`src/rtl/multimode_counter.sv`:
```
// Up/down counter over DIGITS nibbles, binary or cascaded-BCD, with load/clear,
// optional saturation, a one-cycle carry pulse and a sticky overflow flag.
module multimode_counter #(
    parameter int unsigned DIGITS   = 8,
    parameter bit          SATURATE = 1'b0
) (
    input  logic                  clk_count,
    input  logic                  reset_count,
    input  logic                  enable_count,
    input  logic                  mode_bcd,
    input  logic                  dir_down,
    input  logic                  clear,
    input  logic                  load,
    input  logic [4*DIGITS-1:0]   load_value,
    output logic [4*DIGITS-1:0]   count,
    output logic                  carry,
    output logic                  overflow
);

    localparam int unsigned W    = 4 * DIGITS;
    localparam logic [W-1:0] OneW = {{(W-1){1'b0}}, 1'b1};

    logic [W-1:0] r_count;
    logic         r_carry;
    logic         r_overflow;

    logic [W-1:0] w_bcd_next;
    logic [W-1:0] w_bin_next;
    logic [W-1:0] w_wrap_next;
    logic [W-1:0] w_step_next;
    logic [3:0]   w_dig;
    logic         w_up_chain;
    logic         w_dn_chain;
    logic         w_bcd_term;
    logic         w_bin_term;
    logic         w_term;

    // Decade ripple: a digit steps only when every lower clamped digit is at its limit.
    always_comb begin
        w_up_chain = 1'b1;
        w_dn_chain = 1'b1;
        w_bcd_next = '0;
        w_dig      = '0;
        for (int i = 0; i < DIGITS; i++) begin
            w_dig = (r_count[4*i +: 4] > 4'd9) ? 4'd9 : r_count[4*i +: 4];
            if (!dir_down && w_up_chain) begin
                w_bcd_next[4*i +: 4] = (w_dig == 4'd9) ? 4'd0 : w_dig + 4'd1;
            end else if (dir_down && w_dn_chain) begin
                w_bcd_next[4*i +: 4] = (w_dig == 4'd0) ? 4'd9 : w_dig - 4'd1;
            end else begin
                w_bcd_next[4*i +: 4] = w_dig;
            end
            w_up_chain = w_up_chain & (w_dig == 4'd9);
            w_dn_chain = w_dn_chain & (w_dig == 4'd0);
        end
        w_bcd_term = dir_down ? w_dn_chain : w_up_chain;
    end

    always_comb begin
        w_bin_next = dir_down ? (r_count - OneW) : (r_count + OneW);
        w_bin_term = dir_down ? (r_count == '0) : (&r_count);
    end

    // The natural ripple result already equals the wrap target at the terminal value.
    always_comb begin
        w_term      = mode_bcd ? w_bcd_term : w_bin_term;
        w_wrap_next = mode_bcd ? w_bcd_next : w_bin_next;
        w_step_next = (w_term && SATURATE) ? r_count : w_wrap_next;
    end

    always_ff @(posedge clk_count or posedge reset_count) begin
        if (reset_count) begin
            r_count    <= '0;
            r_carry    <= 1'b0;
            r_overflow <= 1'b0;
        end else if (clear) begin
            r_count    <= '0;
            r_carry    <= 1'b0;
            r_overflow <= 1'b0;
        end else if (load) begin
            r_count <= load_value;
            r_carry <= 1'b0;
        end else if (enable_count) begin
            r_count    <= w_step_next;
            r_carry    <= w_term;
            r_overflow <= r_overflow | w_term;
        end else begin
            r_carry <= 1'b0;
        end
    end

    assign count    = r_count;
    assign carry    = r_carry;
    assign overflow = r_overflow;

endmodule

```
`config.mk`:
```
export PLATFORM = asap7
export DESIGN_NAME = multimode_counter
export DESIGN_NICKNAME = d
export VERILOG_FILES = /design/src/rtl/multimode_counter.sv
export SDC_FILE = /design/constraint.sdc
export NUM_CORES = 1
export LEC_CHECK = 0
export ABC_CLOCK_PERIOD_IN_PS = 520
export CAP_MARGIN = 20
export CORE_MARGIN = 0.5
export CORE_UTILIZATION = 50
export CORNER = TC
export DETAILED_ROUTE_END_ITERATION = 8
export DONT_BUFFER_PORTS = 1
export GPL_TIMING_DRIVEN = 0
export PLACE_DENSITY_LB_ADDON = 0.08
export SETUP_SLACK_MARGIN = 15.0
export SLEW_MARGIN = 20
export SYNTH_ARGS = -nofsm -noshare
export SYNTH_HDL_FRONTEND = slang
export SYNTH_SLANG_ARGS = --single-unit
```
`constraint.sdc`:
```
# times in ps, capacitances in fF
create_clock -name clk_count -period 520 [get_ports clk_count]
set_clock_uncertainty 20 [all_clocks]
set_input_delay 52 -clock clk_count [delete_from_list [all_inputs] [get_ports clk_count]]
set_output_delay 52 -clock clk_count [all_outputs]
set_load 3 [all_outputs]
```
== Word level (Yosys, flattened, before mapping) ==
Cells that the tools add are included.
Cells by class
  add/sub/neg operators: 18
  magnitude comparators: 8
  equality and inequality tests: 9
  muxes and demuxes: 53
  bitwise operators: 15
  reductions and logical operators: 28
Operators with widths (count)
  32-bit 2-to-1 mux: 5
  4-bit 2-to-1 mux: 39
  32-bit by 1-bit adder with 32-bit output, second input constant: 1
  4-bit by 1-bit adder with 4-bit output, second input constant: 8
  4-bit equality test, second input constant: 8
  4-bit greater-than comparator, second input constant: 8
  32-bit logical NOT: 1
  4-bit logical NOT: 8
  32-bit AND reduction: 1
  32-bit by 1-bit subtractor with 32-bit output, second input constant: 1
  4-bit by 1-bit subtractor with 4-bit output, second input constant: 8
  1-bit AND: 14
  1-bit logical AND: 14
  1-bit 2-to-1 mux: 9
  3-bit nonzero test: 1
  2-bit inequality test, second input constant: 1
  2-bit AND reduction: 1
  2-bit nonzero test: 1
  1-bit logical NOT: 1
  1-bit bitwise OR: 1
Storage, ports and cells
  flip-flop bits (word level): 34
  input port bits: 39
  output and inout port bits: 34
  word-level logic and storage cells: 134

== Logic depth before layout (Yosys ltp) ==
Gate-level depths: netlist of the first run.
  depth in word-level cells: 16
  depth in mapped cells: 11
  mapped depth without buffers: 9

== Worst setup path before layout of the first run ==
OpenSTA, ideal clock, no wires.
  path kind: reg-to-reg
  start: reg r_count[1] (netlist: count[1])
  end: reg r_count[22] (netlist: count[22])
  setup time: 19.0 ps
  arrival time: 401.7 ps
  data required time: 481.0 ps
  setup slack: 79.2 ps
  stages on the path, launching flop included: 11
  path buffers: 1
  period minus slack after synthesis: 440.8 ps
  cell sequence: DFFASRHQNx1 -> BUFx2 -> INVx1 -> FAx1 -> OR5x1 -> OA21x2 -> AO221x1 -> AO21x1 -> OR2x2 -> AOI211x1 -> OA31x2
Between the ends
  longest elaborated chain between the ends: 14
  elaborated cells on any way between the ends: 23
  those cells by class: 2 x add/sub; 1 x order compare; 1 x eq/ne; 8 x mux; 8 x bitwise; 3 x reduce/logical
RTL lines
  start: declaration: line 23  | logic [W-1:0] r_count;
  start signal: assignment: line 81  | r_count <= load_value;
  start signal: assignment: line 84  | r_count <= w_step_next;
  4-bit greater-than comparator: line 45  | w_dig = (r_count[4*i +: 4] > 4'd9) ? 4'd9 : r_count[4*i +: 4];
  4-bit 2-to-1 mux: line 45
  4-bit logical NOT: line 54  | w_dn_chain = w_dn_chain & (w_dig == 4'd0);
  1-bit AND (4 in series): line 54
  1-bit logical AND: line 48  | end else if (dir_down && w_dn_chain) begin
  4-bit 2-to-1 mux: line 48
  4-bit 2-to-1 mux: line 46  | if (!dir_down && w_up_chain) begin
  32-bit 2-to-1 mux (*): line 67  | w_wrap_next = mode_bcd ? w_bcd_next : w_bin_next;
  32-bit 2-to-1 mux (*): line 83  | end else if (enable_count) begin
  32-bit 2-to-1 mux (*): line 80  | end else if (load) begin
  32-bit 2-to-1 mux (*): line 76  | end else if (clear) begin
Mark *: on every way between the ends. The rest lies on a longest branch, timed or not. The select of a mux whose other input is x is not followed.
A chain may end at the register's enable or synchronous reset.

== Worst setup path in the final report of the first run ==
  start: reg r_count[1] (netlist: count[1])
  end: reg r_count[30] (netlist: count[30])
Between the ends
  longest elaborated chain between the ends: 16
  elaborated cells on any way between the ends: 27
  those cells by class: 2 x add/sub; 1 x order compare; 1 x eq/ne; 8 x mux; 12 x bitwise; 3 x reduce/logical
RTL lines (line)
  4-bit greater-than comparator: 45
  4-bit 2-to-1 mux: 45
  4-bit logical NOT: 54
  1-bit AND (6 in series): 54
  1-bit logical AND: 48
  4-bit 2-to-1 mux: 48
  4-bit 2-to-1 mux: 46
  32-bit 2-to-1 mux (*): 67
  32-bit 2-to-1 mux (*): 83
  32-bit 2-to-1 mux (*): 80
  32-bit 2-to-1 mux (*): 76
Marks and branches as above.

==> results by stage, run 1 <==
Status:
- The run finished with clean final reports.

Timing:
- The final critical-path share of the clock period is 0.9483.
- The max-slew violation count is 0.
- At the pin with the least slew margin, the transition time is 167.3 ps.
- In this run the tightest slew margin relative to its limit is 0.4771.
- The count of final setup violators is 0.
- Setup repair after global routing left no endpoint under its margin.
- Derived from the worst setup path, the maximum achievable clock frequency is 2028 MHz.
- The final hold violation count is 0.
- The final setup slack of the worst path is around 27 ps.
- The minimum clock period after layout is 493.1 ps.
- The total negative setup slack is 0 ps.

Die:
- The area of the core is between 150 and 200 um2.
- During I/O placement, the number of pins put on the boundary was 73.
- The die outline height is 14.72 um.
- The die covers ~220 um2.
- The site row count is 50.
- The horizontal die dimension is around 15 um.
- The initial core utilization is 0.5104.

Global routing:
- The first global-routing pass estimated ~4500 um of wire.
- Across every metal layer, demand over resource in global routing totals 0.1752.
- Entering global routing, the biggest net connects 35 pins.
- The via count of the first global-routing pass was 7,731.
- The sum of overflow across all layers after global routing is 0.

Clocking:
- The number of clock sinks is 34.
- The maximum buffer depth of the clock tree is 2.
- Clock tree synthesis inserted a total of 5 buffers.
- For the worst-skew pair, the clock arrives at the later sink with an insertion delay of 60 ps.
- In this run, post-CTS repair resized a total of 0 instances.
- The H-tree was split into 2 levels.
- After clock tree synthesis, the clock-pin slew on the worst setup and hold paths is between 20 and 30 ps.
- The cell chosen for the clock root is BUFx4_ASAP7_75t_R.
- The TritonCTS clock tree is done.

Routing:
- The total routed wire length on the M2 layer is between 1000 and 1500 um.
- The routed via count is 8,867.
- The sum of routed wire length over all layers is 3127 um.
- In this run the remaining antenna-violating nets after routing total 0.
- The via count normalized by instance count is 8.984.
- The number of remaining DRC errors is 0.
- The routed design uses approximately 1600 um of M3 wire.
- The number of iterations in the first detailed-routing pass is 4.
- After detailed routing, the average wire length per cell comes to roughly 3.2 um.
- The initial detailed-routing violation count is 276.
- The total length of routed M4 wires is 358 um.

Power and ir drop:
- The reported leakage power is roughly 0.075 uW.
- In this run the power density over the cells is 4080 mW/mm2.
- The overall power is between 400 and 500 uW.
- The peak supply drop is 1.346 mV.

Place:
- At the placement stage, the worst setup path has a slack of between 30 and 40 ps.
- After detailed placement, the total cell area comes to approximately 99 um2.
- The number of buffers added on ports is 0.
- The post-DP HPWL is ~2300 um.
- At the end of routability-driven placement, the weighted congestion stood at 0.6282.

Logic synthesis:
- The number of synthesized register bits is 34.
- The total of warnings raised by yosys is 1.
- The combined area of all synthesized cells is 94.14 um2.
- The synthesized area per cell is 0.1154 um2.
- The main combinational cell family by area after synthesis is compound AO/OA/AOI/OAI gates.
- The synthesized-area fraction occupied by adder cells is 0.002168.
- By area the synthesized netlist is led by DFFASRHQNx1_ASAP7_75t_R, XNOR2x2_ASAP7_75t_R, AO21x1_ASAP7_75t_R.
- The sequential cell area fraction in the yosys report is 0.1369.
- Synthesis produced slightly above 800 cells.
- The most instantiated flip-flop cell in the synthesis netlist is DFFASRHQNx1_ASAP7_75t_R.
- The fraction of synthesized cell area in xor and xnor cells is 0.1025.
- Counting distinct cell types in the post-synthesis netlist gives 43.
- The fraction of the mapped netlist area in compound gates is 0.3358.
- Of the total synthesized cell area, the portion taken by AND, OR, NAND and NOR gates is 0.3218.
- Of all flip-flops after synthesis, the portion carrying an async set or reset was 1.000.
- The share of the synthesized area in the top cell type is 0.1369.
- DFFASRHQNx1_ASAP7_75t_R takes more of the synthesized area than any other cell.

Final layout:
- From synthesis to final layout, the design area changed by 8.007%.
- The cell area after layout is 101.7 um2.
- The number of diodes is 0.
- The most common cell after layout, fill and taps aside is BUFx2_ASAP7_75t_R.
- Once layout is complete, the utilization of the core stands at 0.5513.
- Leaving out fill and tap cells, the most frequent cells in the layout are BUFx2_ASAP7_75t_R, AO21x1_ASAP7_75t_R, INVx1_ASAP7_75t_R, NOR2x1_ASAP7_75t_R, XNOR2x2_ASAP7_75t_R.
- Of the cells placed in the final design, the portion with a size suffix greater than 1 is 0.3811.
- After the last flow step, the layout net total stands at roughly 930.

Worst setup path:
- The origin of the critical flop-to-flop path is count[1]$_DFFE_PP0P_.
- Among all stages on the critical path, the largest delay is contributed by DFFASRHQNx1_ASAP7_75t_R.
- STA classifies the critical path endpoint as a register.
- The most critical setup path has its startpoint at count[1]$_DFFE_PP0P_.
- STA classifies the critical path startpoint as a register.
- The required time reported for the critical path endpoint is between 500 and 600 ps.
- In this run the worst setup path terminates at count[30]$_DFFE_PP0P_.
- The largest stage delay on the critical path is 82 ps.
- The capture point of the worst reg-to-reg path is count[30]$_DFFE_PP0P_.
- The category of the most critical setup path is reg -> reg.
- Walking the worst path, the cells encountered are BUFx2 -> INVx1 -> FAx1 -> OR5x1 -> OA21x2 -> AO221x1 -> AOI21x1 -> OR4x1 -> AND4x1 -> OA211x2.
- Of all nets on the critical path, the largest fanout is 10.
- The worst endpoint data arrival time is 517 ps.
- The register-to-register setup slack is 27 ps.
- Counting cells, the worst reg-to-reg path comes to 10.

Worst hold path:
- The worst hold path belongs to the class in -> reg.
- In this run the most critical hold path is launched from load_value[30].

Run:
- The number of violations of the max-capacitance limit is 0.
cells in the mapped netlist (all sizes together), types with 34 or more instances:
cell and n:
OA211 35, NAND2 37, AND2 34, INV 59, BUF 86, XNOR2 42
DFFASRHQN 34, OR3 37, NOR2 43, OA21 38, AND4 39, AO21 69
area by class of cell:
class	count	area, um2
well taps	100	2.916
repair buffers	30	2.202
clock buffers	8	0.9623
tie cells	34	1.487
multi-input cells	636	71.76
inverters	59	2.595
fillers	1100	82.76
plain buffers	86	6.867
flip-flops and latches	34	12.89
how the worst min path moves through the flow:
stage,to,slack (ps),depth (start not counted)
2_1_floorplan,overflow$_DFFE_PP0P_,27,1
3_3_place_gp,overflow$_DFFE_PP0P_,28,1
3_5_place_dp,overflow$_DFFE_PP0P_,29,1
4_1_cts,count[3]$_DFFE_PP0P_,0.5,2
5_1_grt,count[22]$_DFFE_PP0P_,0.8,3
6_report,count[30]$_DFFE_PP0P_,2,2
worst max-delay path, delay by kind of cell (launching register included):
kind                     cells  cell delay, ps
adder cells (fa/ha/maj)      1              46
AND/OR/NAND/NOR              3             113
AO/OA/AOI/OAI                4             130
flip-flops                   1              82
buffers and inverters        2              82
kinds of logic (layout without fill, tap and decap cells):
kind of cell    Yosys count  after routing
compound gates          263            263
xor+xnor                 60             60
fa+ha+maj                 1              1
buf+inv                 145            183
flops                    34             34
other cells               1             34
simple gates            312            312
where the power goes:
part,internal [uW],switching (uW)
logic,124,156
registers,62.9,7.71
clock network,33.7,30.6
total,220,194
through the flow:
stage	hold WS (ps)	instances
2_1_floorplan	26.73	849
3_3_place_gp	28.16	949
3_5_place_dp	28.51	949
4_1_cts	0.4580	985
5_1_grt	0.7673	987
6_report	2.161	987
metal layers:
layer  GRT usage  part of all wire
M3        0.3775              0.51
M5       0.04626             0.037
M6             0           0.00096
M7             0                 0
M2        0.3902              0.33
M4       0.03173              0.11
flip-flops by register name, indices dropped and copies added (netlist names):
register  flops
count        32
carry         1
overflow      1
timing repair:
action,in CTS,in global routing
setup buffers,0,1
hold buffers,28,1
endpoints found under the setup margin,0,2
endpoints found under the hold margin,57,1
Note: power is estimated with default switching activity, not from simulation.
==> run 2, diff against run 1 <==
--- a/config.mk
+++ b/config.mk
@@ -13,7 +13,7 @@
 export DETAILED_ROUTE_END_ITERATION = 8
 export DONT_BUFFER_PORTS = 1
 export GPL_TIMING_DRIVEN = 0
-export PLACE_DENSITY_LB_ADDON = 0.08
+export PLACE_DENSITY = 0.68
 export SETUP_SLACK_MARGIN = 15.0
 export SLEW_MARGIN = 20
 export SYNTH_ARGS = -nofsm -noshare
==> run 2 against run 1 <==
Hold slack better by 0.54 ps; utilization about the same; critical path depth unchanged; global-route usage down 0.53 points; total power about the same; via count up 0.19%; sequential cell count unchanged; maximum frequency down 0.94%.
==> results by stage, run 2 (synthesis results as in run 1) <==
Status:
- Run status: complete, no violations (unchanged).

Final layout:
- The most common cell after layout, fill and taps aside is BUFx2_ASAP7_75t_R (unchanged).
- The fraction of final layout cells sized beyond drive strength 1 is 0.3818 (was 0.3811).
- The flip-flop count of the largest register after layout is 32 (unchanged).
- The cell area after layout came to 101.8 um2 (was 101.7 um2).
- The number of nets in the final layout was 927 (was 926).
- Leading cell types in the layout, fill and taps excluded: BUFx2_ASAP7_75t_R, AO21x1_ASAP7_75t_R, INVx1_ASAP7_75t_R, NOR2x1_ASAP7_75t_R, XNOR2x2_ASAP7_75t_R (unchanged).
- The area of the multi-input gates was 71.76 um2 (unchanged).
- The post-synthesis to final-layout area growth is 8.085% (was 8.007%).
- The number of diodes is 0 (unchanged).
- The area occupied by registers is 12.89 um2 (unchanged).
- The number of fillers in the final layout was 1,029 (was 1,100).

Timing:
- The minimum clock period after layout is 497.8 ps (was 493.1 ps).
- The final hold violation count is 0 (unchanged).
- The max-slew violation count was 0 (unchanged).
- Setup repair after global routing missed its margin: false (unchanged).
- The maximum operating frequency is 2009 MHz (was 2028 MHz).
- The worst-margin pin slew is 169.4 ps (was 167.3 ps).
- The count of final setup violators was 0 (unchanged).
- The final critical-path share of the clock period is 0.9573 (was 0.9483).
- The worst relative slew slack is 0.4707 (was 0.4771).
- The total negative setup slack is 0 ps (unchanged).

Place:
- The placement-stage cell area was 98.52 um2 (unchanged).
- The routability-driven placement congestion ratio is 0.6377 (was 0.6282).
- The number of buffers added on ports was 0 (unchanged).
- The post-DP HPWL is 2239 um (was 2298 um).

Routing:
- The number of remaining DRC errors is 0 (unchanged).
- The number of nets with antenna violations after detailed routing came to 0 (unchanged).
- The sum of routed wire length over all layers was 3041 um (was 3127 um).
- The average wire per standard cell is 3.078 um (was 3.168 um).
- The total length of routed M4 wires is 410 um (was 358 um).
- The M3 wire length is 1503 um (was 1609 um).
- The routed via count was 8,884 (was 8,867).
- The total routed wire length on the M2 layer is 969 um (was 1040 um).
- The via count normalized by instance count is 8.992 (was 8.984).
- The number of iterations in the first detailed-routing pass is 4 (unchanged).
- The initial detailed-routing violation count is 253 (was 276).

Worst setup path:
- The largest stage delay on the critical path is 82 ps (about the same).
- The master of the slowest instance on the critical path is DFFASRHQNx1_ASAP7_75t_R (unchanged).
- The required time reported for the critical path endpoint is 544 ps (about the same).
- The startpoint class of the critical path is a register (unchanged).
- The category of the most critical setup path is reg -> reg (unchanged).
- The kind of end point of the critical path is a register (unchanged).
- The register-to-register setup slack was 22 ps (was 27 ps).
- The capture point of the worst reg-to-reg path is count[30]$_DFFE_PP0P_ (unchanged).
- The critical-path maximum fanout came to 10 (unchanged).
- The origin of the critical flop-to-flop path is count[1]$_DFFE_PP0P_ (unchanged).
- The worst endpoint data arrival time is 521 ps (was 517 ps).
- The termination of the worst setup path is count[30]$_DFFE_PP0P_ (unchanged).
- The startpoint of the most critical setup path is count[1]$_DFFE_PP0P_ (unchanged).
- The worst reg-to-reg path cell count is 10 (unchanged).
- Critical path, cell by cell: BUFx2 -> INVx1 -> FAx1 -> OR5x1 -> OA21x2 -> AO221x1 -> AOI21x1 -> OR4x1 -> AND4x1 -> OA211x2 (unchanged).

Die:
- The total I/O pin count is 73 (unchanged).
- The horizontal die dimension is 14.72 um (unchanged).
- The site row count is 50 (unchanged).
- The die outline height is 14.72 um (unchanged).
- The full die area is 216.7 um2 (unchanged).
- The area of the core is 184.4 um2 (unchanged).
- The initial core utilization is 0.5104 (unchanged).

Global routing:
- The sum of overflow across all layers after global routing is 0 (unchanged).
- The via count of the first global-routing pass was 7,780 (was 7,731).
- The maximum number of pins on one net before global-route repair is 35 (unchanged).
- The global routing usage summed across all routing layers is 0.1699 (was 0.1752).
- The first-pass GRT wire length is 4418 um (was 4537 um).

Worst hold path:
- The worst hold path depth is 2 (unchanged).
- The path class of the lowest-slack min-delay path is in -> reg (unchanged).

Run:
- The number of violations of the max-capacitance limit is 0 (unchanged).

Clocking:
- The total of cells resized after clock tree synthesis was 0 (unchanged).
- The cell chosen for the clock root was BUFx4_ASAP7_75t_R (unchanged).
- The clock network latency to the later pin of the worst-skew pair came to 60 ps (about the same).
- The post-CTS setup buffer count is 0 (unchanged).
- The H-tree level count is 2 (unchanged).
- The total of hold buffers inserted after clock tree synthesis came to 30 (was 28).
- The TritonCTS clock tree is done (unchanged).
- The number of clock sinks came to 34 (unchanged).
- The maximum buffer depth of the clock tree is 2 (unchanged).
- The number of CTS-inserted buffers is 5 (unchanged).
- The post-CTS clock slew at the launch and capture registers of the worst setup and hold paths was 26 ps (about the same).

Power and ir drop:
- The power density relative to cell area is 4079 mW/mm2 (was 4080 mW/mm2).
- The peak supply drop was 1.369 mV (was 1.346 mV).
- The reported leakage power is 0.07490 uW (was 0.07485 uW).
==> run 2: cell types whose count changed in the layout (fill, tap and decap cells not counted) <==
cell               change
BUFx3_ASAP7_75t_R      -1
INVx4_ASAP7_75t_R      +1
BUFx2_ASAP7_75t_R      +1
==> run 2: worst min-delay path by stage <==
stage                              start  slack, ps                     to
final                     load_value[10]          3  count[10]$_DFFE_PP0P_
after floorplan                    clear         27   overflow$_DFFE_PP0P_
after global placement             clear         28   overflow$_DFFE_PP0P_
after CTS                 load_value[30]          2  count[30]$_DFFE_PP0P_
after global routing      load_value[10]        0.6  count[10]$_DFFE_PP0P_
after detailed placement           clear         28   overflow$_DFFE_PP0P_
==> run 2: layout make-up <==
type,count,area share
tie,34,0.01462
timing repair buffer,31,0.02221
tap,100,0.02866
multi-input combinational,636,0.7053
inverter,59,0.02551
clock inverter,1,0.0008597
sequential,34,0.1267
buffer,86,0.06749
clock buffer,7,0.008740
==> run 2: per-stage QoR <==
stage / std cells / hold slack (ps) / utilization / worst slack [ps] / total power [uW]
2_1_floorplan: 849 / 26.73 / - / 79.24 / 308.7
3_5_place_dp: 949 / 27.82 / 0.5342 / 37.61 / 341.1
3_3_place_gp: 949 / 27.92 / 0.5341 / 39.38 / 339.3
4_1_cts: 987 / 1.880 / 0.5513 / 34.52 / 409.7
6_report: 988 / 2.705 / 0.5517 / 22.23 / 415.1
5_1_grt: 988 / 0.5720 / 0.5517 / 20.34 / 426.0
==> run 2: critical path: cells and delay by family (launching register included) <==
family	cells	cell delay, ps
AO/OA/AOI/OAI	4	128
AND/OR/NAND/NOR	3	113
flip-flops	1	82
buffers and inverters	2	82
adder cells (fa/ha/maj)	1	50
==> run 2: power breakdown <==
part	switching [uW]	leakage, uW	internal [uW]
clock network	32.6	0.00124	32.7
logic	155	0.0683	124
registers	7.54	0.00540	62.9
==> run 2: routing by layer <==
layer | share of wire | track usage | vias up
M1 | - | - | 3096
M4 | 0.13 | 0.04583 | 141
M5 | 0.052 | 0.05493 | 2
M6 | 0 | 0 | 0
M7 | 0 | 0 | -
M3 | 0.49 | 0.3557 | 846
M2 | 0.32 | 0.3680 | 4799
